--- config.mk ---
export PLATFORM = asap7
export DESIGN_NAME = fork2_reg
export DESIGN_NICKNAME = d
export VERILOG_FILES = /design/src/rtl/fork2_reg.sv
export SDC_FILE = /design/constraint.sdc
export NUM_CORES = 1
export LEC_CHECK = 0
export BUFFER_PORTS_ARGS = -buffer_cell BUFx2_ASAP7_75t_R
export CORE_ASPECT_RATIO = 0.7
export CORE_MARGIN = 1
export CORE_UTILIZATION = 30
export CORNER = TC
export CTS_CLUSTER_SIZE = 24
export DETAILED_ROUTE_END_ITERATION = 7
export HOLD_SLACK_MARGIN = 3.0
export PLACE_DENSITY_LB_ADDON = 0.15
export SLEW_MARGIN = 30
export SYNTH_ARGS = -nofsm -noshare
export SYNTH_HDL_FRONTEND = slang
export SYNTH_SLANG_ARGS = --single-unit
--- constraint.sdc ---
# times in ps, capacitances in fF
create_clock -name clk -period 230 [get_ports clk]
set_input_delay 46 -clock clk [delete_from_list [all_inputs] [get_ports clk]]
set_output_delay 46 -clock clk [all_outputs]
set_load 2 [all_outputs]
--- src/rtl/fork2_reg.sv ---
// fork2_reg -- registered two-way stream fork.
//
// One input stream is copied onto two output branches through a single
// data register. Each accepted word is held until both branches have taken
// it. The branches may take the word on the same cycle or on different cycles.
// A new word can be loaded on the same cycle that the last pending branch
// takes the held word, so the fork sustains one word per cycle when both
// branches keep up.
//
// Handshake: a word moves on a stream only in a cycle where req=1 and ack=1.
// A req, once raised, stays high and its dat stays unchanged until ack is
// seen. Output reqs come from registered state only. t_0_ack depends on
// state and the branch acks, never on t_0_req.
//
// Ports:
//   clk        single clock, rising edge
//   rst        synchronous active-high reset
//   t_0_dat    incoming word
//   t_0_req    incoming word valid
//   t_0_ack    incoming word accepted
//   i_0_dat    held word, branch 0
//   i_0_req    branch 0 word valid
//   i_0_ack    branch 0 word taken
//   i_1_dat    held word, branch 1
//   i_1_req    branch 1 word valid
//   i_1_ack    branch 1 word taken
//   state_dbg  current state (0=EMPTY, 1=BOTH, 2=ONLY0, 3=ONLY1)
module fork2_reg #(
  parameter int WIDTH = 32
) (
  input  logic             clk,
  input  logic             rst,
  input  logic [WIDTH-1:0] t_0_dat,
  input  logic             t_0_req,
  output logic             t_0_ack,
  output logic [WIDTH-1:0] i_0_dat,
  output logic             i_0_req,
  input  logic             i_0_ack,
  output logic [WIDTH-1:0] i_1_dat,
  output logic             i_1_req,
  input  logic             i_1_ack,
  output logic [1:0]       state_dbg
);

  // ONLYn means that only branch n still has to take the held word.
  typedef enum logic [1:0] {
    EMPTY = 2'd0,
    BOTH  = 2'd1,
    ONLY0 = 2'd2,
    ONLY1 = 2'd3
  } state_t;

  state_t           state_q;
  state_t           state_d;
  logic [WIDTH-1:0] data_q;
  logic             free;   // register is empty, or is emptied this cycle
  logic             load;

  always_comb begin
    free    = 1'b0;
    state_d = state_q;
    case (state_q)
      EMPTY: free = 1'b1;
      BOTH: begin
        free = i_0_ack & i_1_ack;
        if (i_0_ack && !i_1_ack) state_d = ONLY1;
        else if (i_1_ack && !i_0_ack) state_d = ONLY0;
      end
      ONLY0: free = i_0_ack;   // i_1_ack is ignored here
      ONLY1: free = i_1_ack;   // i_0_ack is ignored here
      default: free = 1'b1;
    endcase
    // The last pending branch has taken the word, so a new word can be
    // loaded in the same cycle.
    if (free) state_d = t_0_req ? BOTH : EMPTY;
  end

  assign load = free & t_0_req;

  always_ff @(posedge clk) begin
    if (rst) begin
      state_q <= EMPTY;
      data_q  <= '0;
    end else begin
      state_q <= state_d;
      if (load) data_q <= t_0_dat;
    end
  end

  assign t_0_ack   = free;
  assign i_0_req   = (state_q == BOTH) || (state_q == ONLY0);
  assign i_1_req   = (state_q == BOTH) || (state_q == ONLY1);
  assign i_0_dat   = data_q;
  assign i_1_dat   = data_q;
  assign state_dbg = state_q;

endmodule

--- asap7_excerpts/config.mk ---
# Some lines of asap7/config.mk
# The design's config.mk overrides what is set with ?=.
export DONT_USE_CELLS          = *x1p*_ASAP7* *xp*_ASAP7*
export DONT_USE_CELLS          += SDF* ICG*
export MIN_ROUTING_LAYER       ?= M2
export MIN_CLK_ROUTING_LAYER   ?= M4
export MAX_ROUTING_LAYER       ?= M7
--- asap7_excerpts/tech.lef ---
# Some lines of asap7/lef/asap7_tech_1x_201209.lef
LAYER M2
  TYPE ROUTING ;
  DIRECTION HORIZONTAL ;
  WIDTH 0.018 ;
  PITCH 0.045 0.036 ;
END M2
LAYER M3
  TYPE ROUTING ;
  DIRECTION VERTICAL ;
  PITCH 0.036 ;
  WIDTH 0.018 ;
END M3
LAYER M4
  TYPE ROUTING ;
  DIRECTION HORIZONTAL ;
  PITCH 0.048 ;
  WIDTH 0.024 ;
END M4
LAYER M5
  TYPE ROUTING ;
  DIRECTION VERTICAL ;
  PITCH 0.048 ;
  WIDTH 0.024 ;
END M5
LAYER M6
  TYPE ROUTING ;
  DIRECTION HORIZONTAL ;
  PITCH 0.064 ;
  WIDTH 0.032 ;
END M6
LAYER M7
  TYPE ROUTING ;
  DIRECTION VERTICAL ;
  PITCH 0.064 ;
  WIDTH 0.032 ;
  TYPE ROUTING ;
  DIRECTION VERTICAL ;
END M7
# Some lines of asap7/lef/asap7sc7p5t_28_R_1x_220121a.lef
SITE asap7sc7p5t
  CLASS CORE ;
  SIZE 0.054 BY 0.270 ;
END asap7sc7p5t
--- asap7_excerpts/setRC.tcl ---
# Some lines of asap7/setRC.tcl
# Resistance in kohm and capacitance in fF, per um of wire. Final timing uses extracted values instead.
set_layer_rc -layer M2 -resistance 4.62311E-02 -capacitance 1.84542E-01
set_layer_rc -layer M3 -resistance 3.63251E-02 -capacitance 1.53955E-01
set_layer_rc -layer M4 -resistance 2.03083E-02 -capacitance 1.89434E-01
set_layer_rc -layer M5 -resistance 1.93005E-02 -capacitance 1.71593E-01
set_layer_rc -layer M6 -resistance 1.18619E-02 -capacitance 1.76146E-01
set_layer_rc -layer M7 -resistance 1.25311E-02 -capacitance 1.47030E-01
set_wire_rc -signal -resistance 3.23151E-02 -capacitance 1.73323E-01
set_wire_rc -clock -resistance 5.13971E-02 -capacitance 1.44549E-01
--- asap7_excerpts/cells.lib ---
/* Parts of the Liberty data used for synthesis and timing (excerpt, values as in the source).
   Cells: for some kinds of gate, the type with the most total area after synthesis (run 1). Some
   cells of the worst setup path after synthesis (run 1) are included. Delay tables are given for
   some arcs of that path. The other tables are samples, cut to their first index points. Units and
   nominal conditions, the same in each file, are given once. Other cells, attributes and tables are
   omitted. */
/* asap7/lib/NLDM/asap7sc7p5t_AO_RVT_TT_nldm_211120.lib.gz */
library (asap7sc7p5t_AO_RVT_TT_nldm_211120) {
  delay_model : table_lookup;
  capacitive_load_unit (1,ff);
  leakage_power_unit : "1pW";
  time_unit : "1ps";
  voltage_unit : "1V";
  nom_temperature : 25;
  nom_voltage : 0.7;
  operating_conditions (PVT_0P7V_25C) {
    process : 1;
    temperature : 25;
    voltage : 0.7;
  }
  cell (AOI211x1_ASAP7_75t_R) {
    area : 0.17496;
    leakage_power () {
      value : 89.8689;
    }
    pin (Y) {
      direction : output;
      function : "(!A1 * !B * !C) + (!A2 * !B * !C)";
      max_capacitance : 46.08;
    }
    pin (A1) {
      direction : input;
      capacitance : 0.821352;
    }
    pin (A2) {
      direction : input;
      capacitance : 0.905058;
    }
    pin (B) {
      direction : input;
      capacitance : 0.880672;
    }
    pin (C) {
      direction : input;
      capacitance : 0.96419;
    }
  }
}
/* asap7/lib/NLDM/asap7sc7p5t_INVBUF_RVT_TT_nldm_220122.lib.gz */
library (asap7sc7p5t_INVBUF_RVT_TT_nldm_211120) {
  lu_table_template (delay_template_7x7_x1) {
    variable_1 : input_net_transition;
    variable_2 : total_output_net_capacitance;
  }
  cell (BUFx2_ASAP7_75t_R) {
    area : 0.0729;
    leakage_power () {
      value : 136.426;
    }
    pin (Y) {
      direction : output;
      function : "A";
      max_capacitance : 92.16;
      timing () {
        related_pin : "A";
        timing_sense : positive_unate;
        timing_type : combinational;
        cell_fall (delay_template_7x7_x1) {
          index_1 ("5, 10, 20, 40, 80, 160, 320");
          index_2 ("1.44, 2.88, 5.76, 11.52, 23.04, 46.08, 92.16");
          values ( \
            "18.469, 21.5177, 26.7805, 36.4587, 55.2937, 92.8053, 167.651", \
            "20.1543, 23.2247, 28.4881, 38.1668, 57.0363, 94.5265, 169.396", \
            "23.8343, 26.8191, 32.0155, 41.7962, 60.6564, 98.2173, 173.081", \
            "30.2713, 33.4216, 38.7057, 48.4234, 67.1997, 104.667, 179.54", \
            "39.1506, 42.5447, 48.1008, 57.9234, 76.8625, 114.324, 189.127", \
            "51.4428, 55.2048, 61.1634, 71.2342, 90.1515, 127.804, 202.553", \
            "67.8243, 72.1925, 78.8022, 89.4095, 108.375, 145.638, 220.33" \
          );
        }
      }
    }
    pin (A) {
      direction : input;
      capacitance : 0.534279;
    }
  }
  cell (INVx4_ASAP7_75t_R) {
    area : 0.08748;
    pin (Y) {
      direction : output;
      function : "!A";
      max_capacitance : 184.32;
      timing () {
        related_pin : "A";
        timing_sense : negative_unate;
        timing_type : combinational;
        cell_fall (delay_template_7x7_x1) {
          index_1 ("5, 10, 20, 40, 80, 160, 320");
          index_2 ("2.88, 5.76, 11.52, 23.04, 46.08, 92.16, 184.32");
          values ( \
            "5.77387, 8.1719, 12.8876, 22.3056, 41.0858, 78.6737, 153.832", \
            "7.3937, 9.92727, 14.6436, 24.0479, 42.7903, 80.4096, 155.504", \
            "9.68742, 13.0611, 18.2537, 27.7135, 46.4989, 84.037, 159.265", \
            "12.6876, 17.405, 24.3913, 34.9901, 53.5655, 91.2315, 166.59", \
            "16.5167, 23.0462, 32.7445, 46.9008, 68.0923, 105.41, 180.271", \
            "21.3209, 30.2569, 43.6063, 62.9161, 92.1205, 134.655, 209.699", \
            "26.8802, 39.1896, 57.7266, 84.6504, 124.323, 182.389, 268.219" \
          );
        }
      }
    }
    pin (A) {
      direction : input;
      capacitance : 2.33645;
    }
  }
}
/* asap7/lib/NLDM/asap7sc7p5t_OA_RVT_TT_nldm_211120.lib.gz */
library (asap7sc7p5t_OA_RVT_TT_nldm_211120) {
  cell (OA211x2_ASAP7_75t_R) {
    area : 0.11664;
    leakage_power () {
      value : 158.446;
    }
    pin (Y) {
      direction : output;
      function : "(A1 * B * C) + (A2 * B * C)";
      max_capacitance : 92.16;
    }
    pin (A1) {
      direction : input;
      capacitance : 0.488092;
    }
    pin (A2) {
      direction : input;
      capacitance : 0.516908;
    }
    pin (B) {
      direction : input;
      capacitance : 0.393812;
    }
    pin (C) {
      direction : input;
      capacitance : 0.404454;
    }
  }
}
/* asap7/lib/NLDM/asap7sc7p5t_SEQ_RVT_TT_nldm_220123.lib */
library (asap7sc7p5t_SEQ_RVT_TT_nldm_220123) {
  lu_table_template (delay_template_7x7) {
    variable_1 : input_net_transition;
    variable_2 : total_output_net_capacitance;
  }
  power_lut_template (passive_power_template_7x1) {
    variable_1 : input_transition_time;
  }
  cell (DFFHQNx1_ASAP7_75t_R) {
    area : 0.2916;
    leakage_power () {
      value : 229.737;
    }
    pin (QN) {
      direction : output;
      function : "IQN";
      max_capacitance : 46.08;
      timing () {
        related_pin : "CLK";
        timing_sense : non_unate;
        timing_type : rising_edge;
        cell_rise (delay_template_7x7) {
          index_1 ("5, 10, 20, 40, 80, 160, 320");
          index_2 ("0.72, 1.44, 2.88, 5.76, 11.52, 23.04, 46.08");
          values ( \
            "46.8856, 51.7585, 59.6949, 73.0025, 96.6372, 142.289, 233.065", \
            "48.6113, 53.4897, 61.4278, 74.7336, 98.3684, 144.016, 234.801", \
            "51.8696, 56.7494, 64.6866, 77.9935, 101.628, 147.28, 238.056", \
            "57.2704, 62.1524, 70.0953, 83.3979, 107.046, 152.682, 243.462", \
            "64.7174, 69.5804, 77.5282, 90.8352, 114.478, 160.117, 250.894", \
            "74.8327, 79.7006, 87.6505, 100.964, 124.6, 170.263, 261.046", \
            "88.0252, 92.9301, 100.866, 114.184, 137.832, 183.475, 274.383" \
          );
        }
      }
    }
    pin (CLK) {
      direction : input;
      capacitance : 0.474736;
      internal_power () {
        when : "(!D * !QN)";
        fall_power (passive_power_template_7x1) {
          index_1 ("5, 10, 20");
          values ( \
            "0.573837, 0.570405, 0.564506" \
          );
        }
      }
    }
    pin (D) {
      direction : input;
      capacitance : 0.558822;
    }
    ff (IQN,IQNN) {
      clocked_on : "CLK";
      next_state : "!D";
    }
  }
}
### The excerpt's cells in the synthesized netlist (run 1)

Cells by type:

| cell | number | total area (um^2) |
|---|---|---|
| DFFHQNx1 | 34 | 9.914 |
| AOI211x1 | 31 | 5.424 |
| OA211x2 | 32 | 3.732 |
| BUFx2 | 47 | 3.426 |
| INVx4 | 1 | 0.087 |
| types not in the excerpt (15) | 85 | 5.103 |
| all cells | 230 | 27.687 |

### Cell delays on the worst setup path before layout (run 1)

Ideal clock, no wire load.

| launch | value |
|---|---|
| path kind | flip-flop to output port |
| clock arrival at the launching flip-flop | 0.0 ps |

Arc by arc:

| cell | arc | edge in and out | input slew (ps) | fanout | load (fF) | cell delay (ps) | output arrival (ps) |
|---|---|---|---|---|---|---|---|
| DFFHQNx1 | CLK -> QN | rise -> rise | 0.0 | 5 | 5.15 | 68.4 | 68.4 |
| INVx4 | A -> Y | rise -> fall | 55.7 | 3 | 3.14 | 14.7 | 83.1 |
| OA21x2 | A1 -> Y | fall -> fall | 16.7 | 7 | 4.11 | 32.7 | 115.9 |
| BUFx2 | A -> Y | fall -> fall | 20.2 | 10 | 5.15 | 31.0 | 146.8 |
| OA22x2 | B1 -> Y | fall -> fall | 21.8 | 1 | 2.00 | 31.9 | 178.7 |

| at the end point | value |
|---|---|
| arrival time | 178.7 ps |
| required time | 184.0 ps |
| path slack | 5.3 ps |

==> results by group, run 1 <==
Cells and area
  • Fin area: 36.6 µm²
  • Ant diodes: 0
  • Layout cell share with drive strength beyond 1: 55.7%
  • Final cell count without fillers: 372
  • Nets: 350
  • P&R area growth vs syn: 32.1%

Place
  • Placed Instances: 354
  • Final GP Congestion: 0.516
  • Post-DP HPWL: 481 µm
  • Port bufs: 105
  • Dpl cell area: 34.3 µm²

Routing
  • Via count: 2121
  • First DRT Iteration DRCs: 61
  • DR WL/cell: 1.75 µm
  • Via/cell ratio: 5.70
  • Total wire length: 651 µm
  • Drt pass-1 iters: 4
  • Final ANT Viol Nets: 0
  • DRC Markers: 0

Clock tree
  • Clk Latency, worst-skew pair: 54 ps
  • Clock transition at path regs: 21 ps
  • CTS Buf Count: 5
  • CTS max path bufs: 2
  • Number of H-tree levels: 2
  • Root buf cell: BUFx4
  • Clk sinks: 34
  • Cts hold-fix bufs: 0
  • CTS tree: built

Power
  • VDD IR-drop max: 0.00233 V
  • Leakage power: 0.0307 µW
  • Pwr dens: 12600 mW/mm²

Worst hold path
  • Hold path depth: 3
  • Hold Crit Start: i_1_ack
  • WHS Endpoint: state_dbg[0]
  • Worst Hold Class: input port to flop

GRT
  • Vias in the first global route: 2178
  • Gr usage total: 5.84%
  • Global-route wire length before repair: 1000 µm
  • Overflow after GRT: 0
  • Largest net degree at the start of global routing: 32

Synth
  • Simple-Gate Fraction of Synth Area: 1.90%
  • Seq cells post-synth: 34
  • Async S/R FF share, synth: 0%
  • Post-Syn Area: 27.7 µm²
  • Avg Cell Area, Syn: 0.120 µm²
  • Ys flop type: DFFHQNx1
  • Largest family of logic cells by synthesized area: compound AO/OA/AOI/OAI gates
  • Synth Net Count: 267
  • Mapped Cells: 230
  • Post-synthesis compound-gate area fraction: 37.0%
  • Xor-xnor portion of the synthesized cell area: 0.579%
  • Seq/Total Area, Yosys: 35.8%
  • YS warnings: 1
  • Yosys cell types: 20
  • Adder-Cell Fraction of Synth Area: 0%

Setup path
  • Critical path launch point type: flop
  • Reg2reg start: state_dbg[0]
  • Worst setup EP type: output port
  • CP max stage cell: DFFHQNx1
  • Required time of the worst setup path: 184 ps
  • Reg2Reg Depth: 6
  • FF-to-FF End: i_0_dat[23]
  • Max incr delay on CP: 69 ps
  • CP Max Fanout: 3
  • R2r setup slk: -8 ps
  • Crit path DAT: 204 ps
  • Path type of the worst setup path: flop to output port
  • CP cell instances: INVx4 -> OA21x2 -> OA22x2 -> BUFx6f

Timing
  • Final setup vio count: 34
  • Unrepaired setup endpoints after global routing: true
  • Final slew viol count: 0
  • Worst hold margin: 21.8 ps
  • Final Worst Setup Slack: -20.3 ps
  • Worst Tran Pin Value: 77.0 ps
  • Final Hold Fails: 0
  • Post-layout minimum cycle time: 250 ps
  • Final period util: 109%
  • Clock skew: 2.68 ps
  • Rel. slew slack: 75.9%
  • Fmax: 4000 MHz

Floorplan
  • I/O Pins: 106
  • Die Width: 13.5 µm
  • FP Rows: 29
  • Height of the die: 10.0 µm
  • Core area: 89.6 µm²
  • Starting Density: 30.9%
  • Full die area: 135 µm²

Flow run
  • # Max-Cap Violations: 0

Status
  • Failing checks: setup timing
  • Run status: finished with violations
==> cells in the mapped netlist, types with 2 or more instances <==
cell	count	area share, %
AO21x1	3	0.95
INVx1	65	10
DFFHQNx1	34	36
AOI21x1	2	0.84
OA211x2	32	13
BUFx2	47	12
OR2x2	2	0.63
AOI211x1	31	20
BUFx6f	3	1.6
==> per-layer routing <==
| layer | up-vias | track usage (%) | wire, µm |
|---|---|---|---|
| M7 | - | 0 | 0 |
| M6 | 0 | 0 | 0 |
| M5 | 0 | 2.88 | 47 |
| M4 | 62 | 3.47 | 68 |
| M3 | 146 | 9.57 | 263 |
| M2 | 1037 | 13.0 | 270 |
| M1 | 876 | - | - |
==> logic make-up (layout without fill, tap and decap cells) <==
kind of cell,Yosys count,in the layout
buffers and inverters,117,201
AOI/OAI and AO/OA,72,72
DFF,34,34
and+or+nand+nor,6,6
xor gates and xnor gates,1,1
==> stage by stage <==
stage	util [%]	TNS, ps	worst slack [ps]	power, µW
final	40.8	-152	-20.3	460
after CTS	40.1	-42.6	-21.8	462
after floorplan	-	0	5.29	306
after detailed placement	38.3	0	18.2	344
after global placement	38.3	0	17.0	345
after global routing	40.8	-472	-27.2	479
==> timing repair <==
| item | in CTS | in global routing |
|---|---|---|
| setup buffers | 6 | 1 |
| setup endpoints to repair | 2 | 33 |
| pin swaps | 0 | 1 |
| gates resized for setup | 5 | 11 |
| gates cloned | 1 | 2 |
==> sequential cells by signal, indices dropped and copies added, names as in the netlist <==
name and cells:
state_dbg 2, i_0_dat 32
==> cell type report <==
class / count / area, µm²
Multi-Input combinational cell: 79 / 10.9
Clock buffer: 6 / 0.627
Tap cell: 58 / 1.69
Clock inverter: 2 / 0.146
Timing Repair Buffer: 126 / 10.3
Inverter: 67 / 2.99
Fill cell: 494 / 53.1
Sequential cell: 34 / 9.91
==> placed cells by master, fill, tap and decap left out <==
master and n:
DFFHQNx1 34, AND2x2 1, BUFx2 102, BUFx12f 1, NOR2x1 1, BUFx4 6, BUFx10 1, INVx2 1
OA211x2 32, OA31x2 1, INVx1 65, BUFx4f 2, INVx3 2, XOR2x2 1, OA21x2 1, OA22x2 1
NAND2x1 1, OAI21x1 1, AO21x1 3, AOI211x1 31, OR3x1 1, INVx4 1, BUFx3 13, OR2x2 2
BUFx6f 7, AOI21x1 2
==> critical path: cells and delay by family, from the launching register on <==
family	cells	cell delay, ps
flops	1	69
compound gates	2	52
buf+inv	2	28
==> how the worst max path moves through the flow <==
stage            startpoint    endpoint  cells past startpoint
3_5_place_dp   state_dbg[1]  i_0_dat[9]                      5
2_1_floorplan  state_dbg[1]     t_0_ack                      4
5_1_grt        state_dbg[1]     t_0_ack                      4
3_3_place_gp   state_dbg[1]  i_0_dat[9]                      5
6_report       state_dbg[1]     t_0_ack                      4
4_1_cts        state_dbg[1]     t_0_ack                      4
==> report_power, final <==
group / internal, µW / switching, µW
Sequential: 194 / 10.6
Combinational: 69.8 / 71.9
Clock: 50.8 / 63.2
Note: power is estimated with default switching activity, not from simulation.
==> inputs of run 2 (changes only) <==
CORE_UTILIZATION = 45   (was 30)
clock period = 270 ps   (was 230 ps; I/O delays follow)
==> run 2 against run 1 <==
  * The run now ends clean
  * Register-to-register slack improved by 29 ps
  * Cell area fell by 4.3%
  * Clock skew fell by 0.48 ps
  * First-iteration DRC count fell by 9.8%
  * Cell count fell by 4.8%
  * Critical path depth fell by 1
  * Core utilization rose by 17 points
  * Global-route usage rose by 1.4 points
  * Die area fell by 28%
  * Sequential power fell by 15%
==> results by group, run 2 (synthesis results as in run 1) <==
Status
  • Run status: finished clean (was finished with violations)

Cells and area
  • Layout cell share with drive strength beyond 1: 54.9% (was 55.7%)
  • Ant diodes: 0 (unchanged)
  • Fillcell total: 359 (was 494)
  • Nets: 342 (was 350)
  • P&R area growth vs syn: 26.4% (was 32.1%)
  • Largest register FFs: 32 (unchanged)
  • Most common cell after layout, fill and taps aside: BUFx2 (unchanged)
  • Most frequent cells in the layout: 110 x BUFx2, 65 x INVx1, 33 x DFFHQNx1 (was 102 x BUFx2, 65 x INVx1, 34 x DFFHQNx1)

Floorplan
  • I/O Pins: 106 (unchanged)
  • Full die area: 97.4 µm² (was 135 µm²)
  • Height of the die: 8.56 µm (was 10.0 µm)
  • Die Width: 11.4 µm (was 13.5 µm)
  • FP Rows: 24 (was 29)
  • Core area: 60.5 µm² (was 89.6 µm²)
  • Starting Density: 45.7% (was 30.9%)

Timing
  • Final slew viol count: 0 (unchanged)
  • Unrepaired setup endpoints after global routing: false (was true)
  • Worst Tran Pin Value: 80.5 ps (was 77.0 ps)
  • Post-layout minimum cycle time: 261 ps
  • Rel. slew slack: 74.8% (was 75.9%)
  • Final Hold Fails: 0 (unchanged)
  • Final setup vio count: 0 (was 34)
  • Fmax: 3830 MHz
  • Final Worst Setup Slack: 8.93 ps (was -20.3 ps)
  • Setup TNS: 0 ps (was -152 ps)
  • Final period util: 96.7%
  • Clock skew: 2.20 ps (was 2.68 ps)

Place
  • Post-DP HPWL: 430 µm (was 481 µm)
  • Final GP Congestion: 0.518 (was 0.516)
  • Port bufs: 105 (unchanged)
  • DP Worst Slack: 40.1 ps (was 18.2 ps)

GRT
  • Largest net degree at the start of global routing: 38 (was 32)
  • Overflow after GRT: 0 (unchanged)
  • Gr usage total: 7.29% (was 5.84%)
  • Vias in the first global route: 2144 (was 2178)
  • Global-route wire length before repair: 922 µm (was 1000 µm)

Power
  • Pwr dens: 10900 mW/mm² (was 12600 mW/mm²)
  • VDD IR-drop max: 0.00353 V (was 0.00233 V)
  • Leakage power: 0.0284 µW (was 0.0307 µW)
  • Pwr Total: 381 µW (was 460 µW)

Routing
  • First DRT Iteration DRCs: 55 (was 61)
  • DRC Markers: 0 (unchanged)
  • Drt pass-1 iters: 2 (was 4)
  • Total wire length: 577 µm (was 651 µm)
  • Final ANT Viol Nets: 0 (unchanged)
  • Via/cell ratio: 6.04 (was 5.70)
  • Via count: 2137 (was 2121)
  • DR WL/cell: 1.63 µm (was 1.75 µm)

Clock tree
  • Clock transition at path regs: 29 ps (was 21 ps)
  • Clk sinks: 34 (unchanged)
  • CTS max path bufs: 2 (unchanged)
  • Cts hold-fix bufs: 0 (unchanged)
  • Root buf cell: BUFx2 (was BUFx4)
  • CTS tree: built (unchanged)
  • Clk Latency, worst-skew pair: 50 ps (was 54 ps)
  • CTS Buf Count: 5 (unchanged)
  • Number of H-tree levels: 2 (unchanged)

Worst hold path
  • Worst Hold Class: input port to flop (unchanged)
  • Hold path depth: 3 (unchanged)

Flow run
  • # Max-Cap Violations: 0 (unchanged)

Setup path
  • CP cell instances: BUFx10 -> XOR2x2 -> BUFx3 (was INVx4 -> OA21x2 -> OA22x2 -> BUFx6f)
  • Cell depth of the worst setup path: 3 (was 4)
  • Reg2Reg Depth: 6 (unchanged)
  • Max incr delay on CP: 67 ps (was 69 ps)
  • Path type of the worst setup path: flop to output port (unchanged)
  • Buf/Inv on CP: 2 (unchanged)
  • Required time of the worst setup path: 216 ps (was 184 ps)
  • CP Max Fanout: 19 (was 3)
  • Critical path launch point type: flop (unchanged)
  • Worst setup EP type: output port (unchanged)
  • Crit path DAT: 207 ps (was 204 ps)
  • CP max stage cell: DFFHQNx1 (unchanged)
  • Top Family by Delay on Critical Path: flip-flops (unchanged)
## run 2: cell count changes in the layout (fill, tap and decap cells not counted), sizes merged
| cell | previous run | this run |
|---|---|---|
| INV | 69 | 67 |
| BUF | 132 | 126 |
## run 2: worst reg2reg max path, stage delays in order, from the launching register on
cell      delay, ps
DFFHQNx1         68
INVx2            14
BUFx3            20
OA31x2           26
BUFx3            37
OA211x2          55
AOI211x1         15
## run 2: final cells by class
cell class,instances,area (µm²),share of cell area (%)
Clock buffer,8,0.758,2.17
Inverter,67,2.99,8.54
Multi-Input combinational cell,79,10.9,31.2
Sequential cell,34,9.93,28.4
Tap cell,48,1.40,4.00
Timing Repair Buffer,118,9.00,25.7
## run 2: through the flow
| step | hold slack, ps | area, µm² | util (%) | cells |
|---|---|---|---|---|
| after floorplan | 56.4 | 27.7 | - | 230 |
| after global placement | 58.1 | 33.7 | 55.7 | 341 |
| after detailed placement | 57.8 | 33.7 | 55.7 | 341 |
| after CTS | 29.4 | 34.6 | 57.1 | 350 |
| after global routing | 27.8 | 35.0 | 57.8 | 354 |
| final | 31.3 | 35.0 | 57.8 | 354 |
## run 2: power by group
| part | total, µW | switching, µW | internal, µW |
|---|---|---|---|
| clock network | 94.3 | 49.7 | 44.6 |
| registers | 174 | 9.05 | 165 |
| logic | 113 | 59.4 | 53.7 |
## run 2: path summary, 6_finish.rpt
path,from,endpoint,slack (ps)
hold / removal,i_1_ack,state_dbg[0],31
setup reg to reg,state_dbg[0],i_0_dat[21],21
hold reg to reg,i_0_dat[27],i_0_dat[27],57
setup / recovery,state_dbg[0],i_0_req,9
## run 2: what timing repair did
action | in CTS | in global routing
cloned | 0 | 1
pin swaps | 0 | 1
endpoints found under the setup margin | 2 | 2
setup buffers | 1 | 3
gates resized for setup | 1 | 2
## run 2: routing by layer
metal / part of all wire [%] / track usage (%) / vias to the layer above / wire (µm)
M7: 0 / 0 / - / 0
M6: 0 / 0 / 0 / 0
M5: 7.3 / 3.82 / 0 / 42
M4: 14 / 4.88 / 63 / 81
M3: 41 / 12.5 / 161 / 238
M2: 37 / 15.0 / 1053 / 214
M1: - / - / 860 / -
==> inputs of run 3 (changes only) <==
ABC_AREA = 1   (was not set)
CORE_ASPECT_RATIO = 0.8   (was 0.7)
SKIP_CTS_REPAIR_TIMING = 1   (was not set)
==> run 3 against run 2 <==
  * Clock skew increased by 1.3 ps
  * First-iteration DRC count fell by 58%
  * Critical path depth unchanged
  * Largest cell class unchanged
  * Routed wire length decreased by 2.4%
  * Cell count fell by 0.56%
==> results by group, run 3 <==
Status
  • Run status: finished clean (unchanged)

Setup path
  • Max incr delay on CP: 67 ps (about the same)
  • Required time of the worst setup path: 216 ps (about the same)
  • Critical path launch point type: flop (unchanged)
  • Worst setup EP type: output port (unchanged)
  • CP Max Fanout: 3 (was 19)
  • Path type of the worst setup path: flop to output port (unchanged)
  • CP max stage cell: DFFHQNx1 (unchanged)
  • CP cell instances: XOR2x2 -> AOI21x1 -> BUFx2 (was BUFx10 -> XOR2x2 -> BUFx3)
  • Crit path DAT: 202 ps (was 207 ps)

Timing
  • Unrepaired setup endpoints after global routing: false (unchanged)
  • Rel. slew slack: 70.6% (was 74.8%)
  • Clock skew: 3.46 ps (was 2.20 ps)
  • Post-layout minimum cycle time: 256 ps (was 261 ps)
  • Worst Tran Pin Value: 94.0 ps (was 80.5 ps)
  • Final Hold Fails: 0 (unchanged)
  • Fmax: 3900 MHz (was 3830 MHz)
  • Setup TNS: 0 ps (unchanged)
  • Final period util: 95.0% (was 96.7%)
  • Final slew viol count: 0 (unchanged)
  • Final setup vio count: 0 (unchanged)
  • Final Worst Setup Slack: 13.5 ps (was 8.93 ps)

Floorplan
  • Core area: 63.3 µm² (was 60.5 µm²)
  • Die Width: 11.1 µm (was 11.4 µm)
  • Height of the die: 9.27 µm (was 8.56 µm)
  • Starting Density: 46.9% (was 45.7%)
  • I/O Pins: 106 (unchanged)
  • Full die area: 103 µm² (was 97.4 µm²)
  • FP Rows: 26 (was 24)

Routing
  • Total wire length: 563 µm (was 577 µm)
  • DR WL/cell: 1.60 µm (was 1.63 µm)
  • Via/cell ratio: 5.75 (was 6.04)
  • DRC Markers: 0 (unchanged)
  • Final ANT Viol Nets: 0 (unchanged)
  • First DRT Iteration DRCs: 23 (was 55)
  • Drt pass-1 iters: 3 (was 2)
  • Via count: 2024 (was 2137)

Clock tree
  • CTS Buf Count: 5 (unchanged)
  • Root buf cell: BUFx2 (unchanged)
  • Clk sinks: 34 (unchanged)
  • Clk Latency, worst-skew pair: 50 ps (about the same)
  • CTS max path bufs: 2 (unchanged)
  • CTS tree: built (unchanged)
  • Number of H-tree levels: 2 (unchanged)
  • Clock transition at path regs: 30 ps (was 29 ps)

Cells and area
  • Nets: 338 (was 342)
  • Most common cell after layout, fill and taps aside: BUFx2 (unchanged)
  • Largest register FFs: 32 (unchanged)
  • Layout cell share with drive strength beyond 1: 42.0% (was 54.9%)
  • Final cell count without fillers: 352 (was 354)
  • Fillcell total: 354 (was 359)
  • Fin area: 36.1 µm² (was 35.0 µm²)
  • Most frequent cells in the layout: 110 x BUFx2, 37 x INVx1, 34 x DFFHQNx1 (was 110 x BUFx2, 65 x INVx1, 33 x DFFHQNx1)
  • Ant diodes: 0 (unchanged)
  • Util after Layout: 57.0% (was 57.8%)
  • P&R area growth vs syn: 21.5% (was 26.4%)

Synth
  • Area contributors post-synth: DFFHQNx1 33%, NAND3x1 17%, AOI21x1 13%, OAI21x1 13%, BUFx2 10% (was DFFHQNx1 36%, AOI211x1 20%, OA211x2 13%, BUFx2 12%, INVx1 10%)
  • Mapped Cells: 228 (was 230)
  • Ys flop type: DFFHQNx1 (unchanged)
  • Seq/Total Area, Yosys: 33.4% (was 35.8%)
  • Commonest cells in the netlist: 41 x BUFx2, 37 x INVx1, 34 x DFFHQNx1 (was 65 x INVx1, 47 x BUFx2, 34 x DFFHQNx1)
  • Yosys cell types: 17 (was 20)
  • Synth Net Count: 265 (was 267)
  • YS warnings: 1 (unchanged)
  • Seq cells post-synth: 34 (unchanged)
  • Count leader, synth: BUFx2 (was INVx1)
  • Yosys top cell by area: DFFHQNx1 (unchanged)
  • Async S/R FF share, synth: 0% (unchanged)
  • Avg Cell Area, Syn: 0.130 µm² (was 0.120 µm²)
  • Post-Syn Area: 29.7 µm² (was 27.7 µm²)
  • Synth top area share: 33.4% (was 35.8%)

GRT
  • Overflow after GRT: 0 (unchanged)
  • Global-route wire length before repair: 912 µm (was 922 µm)
  • Largest net degree at the start of global routing: 22 (was 38)
  • Gr usage total: 7.01% (was 7.29%)
  • Vias in the first global route: 2142 (was 2144)

Power
  • Leakage power: 0.0301 µW (was 0.0284 µW)
  • VDD IR-drop max: 0.00229 V (was 0.00353 V)
  • Pwr dens: 10200 mW/mm² (was 10900 mW/mm²)

Place
  • Dpl cell area: 35.4 µm² (was 33.7 µm²)
  • Port bufs: 105 (unchanged)
  • DP Worst Slack: 46.0 ps (was 40.1 ps)
  • Placed Instances: 344 (was 341)
  • Post-DP HPWL: 444 µm (was 430 µm)
  • Final GP Congestion: 0.518 (about the same)

Worst hold path
  • Worst Hold Class: input port to flop (unchanged)

Flow run
  • # Max-Cap Violations: 0 (unchanged)
## run 3: per-layer routing
layer | routed length, µm | GRT usage, % | part of all wire, %
M2 | 212 | 14.6 | 38
M3 | 252 | 12.5 | 45
M4 | 51 | 3.02 | 9.1
M5 | 47 | 4.45 | 8.3
M6 | 0 | 0 | 0
M7 | 0 | 0 | 0
## run 3: cell families after synthesis
| logic type | Yosys count | share of synthesized area, % |
|---|---|---|
| AO/OA/AOI/OAI | 67 | 26.3 |
| flip-flops | 34 | 33.4 |
| XOR/XNOR | 2 | 1.13 |
| buffers and inverters | 89 | 20.8 |
| AND/OR/NAND/NOR | 36 | 18.5 |
## run 3: cell type report
type | count | area (µm²) | area share (%)
repair buffers | 117 | 8.88 | 24.6
multi-input cells | 105 | 13.6 | 37.8
well taps | 52 | 1.52 | 4.20
clock buffers | 6 | 0.481 | 1.33
inverters | 38 | 1.68 | 4.64
flip-flops and latches | 34 | 9.91 | 27.5
## run 3: power breakdown
| group | switching [µW] | leakage, µW | internal, µW | total, µW |
|---|---|---|---|---|
| registers | 3.34 | 0.00762 | 163 | 166 |
| logic | 79.5 | 0.0220 | 48.4 | 128 |
| clock network | 46.9 | 0.000477 | 25.8 | 72.6 |
## run 3: path summary, 6_finish.rpt
path | from | end | slack (ps) | depth (start not counted)
worst max register to register | state_dbg[0] | i_0_dat[24] | 48 | 6
worst max-delay path | state_dbg[0] | t_0_ack | 14 | 3
worst min register to register | i_0_dat[7] | i_0_dat[7] | 65 | 3
worst min-delay path | rst | i_0_dat[17] | 26 | 2
## run 3: through the flow
step | total power, µW | hold slack (ps)
final | 367 | 25.8
after global routing | 380 | 22.1
after CTS | 369 | 24.6
after detailed placement | 301 | 66.3
after global placement | 300 | 65.4
after floorplan | 277 | 65.4
## run 3: critical path, delay by kind of cell (launching register included)
kind	cells	cell delay, ps
AO/OA/AOI/OAI	1	16
XOR/XNOR	1	43
flip-flops	1	67
buffers and inverters	1	26
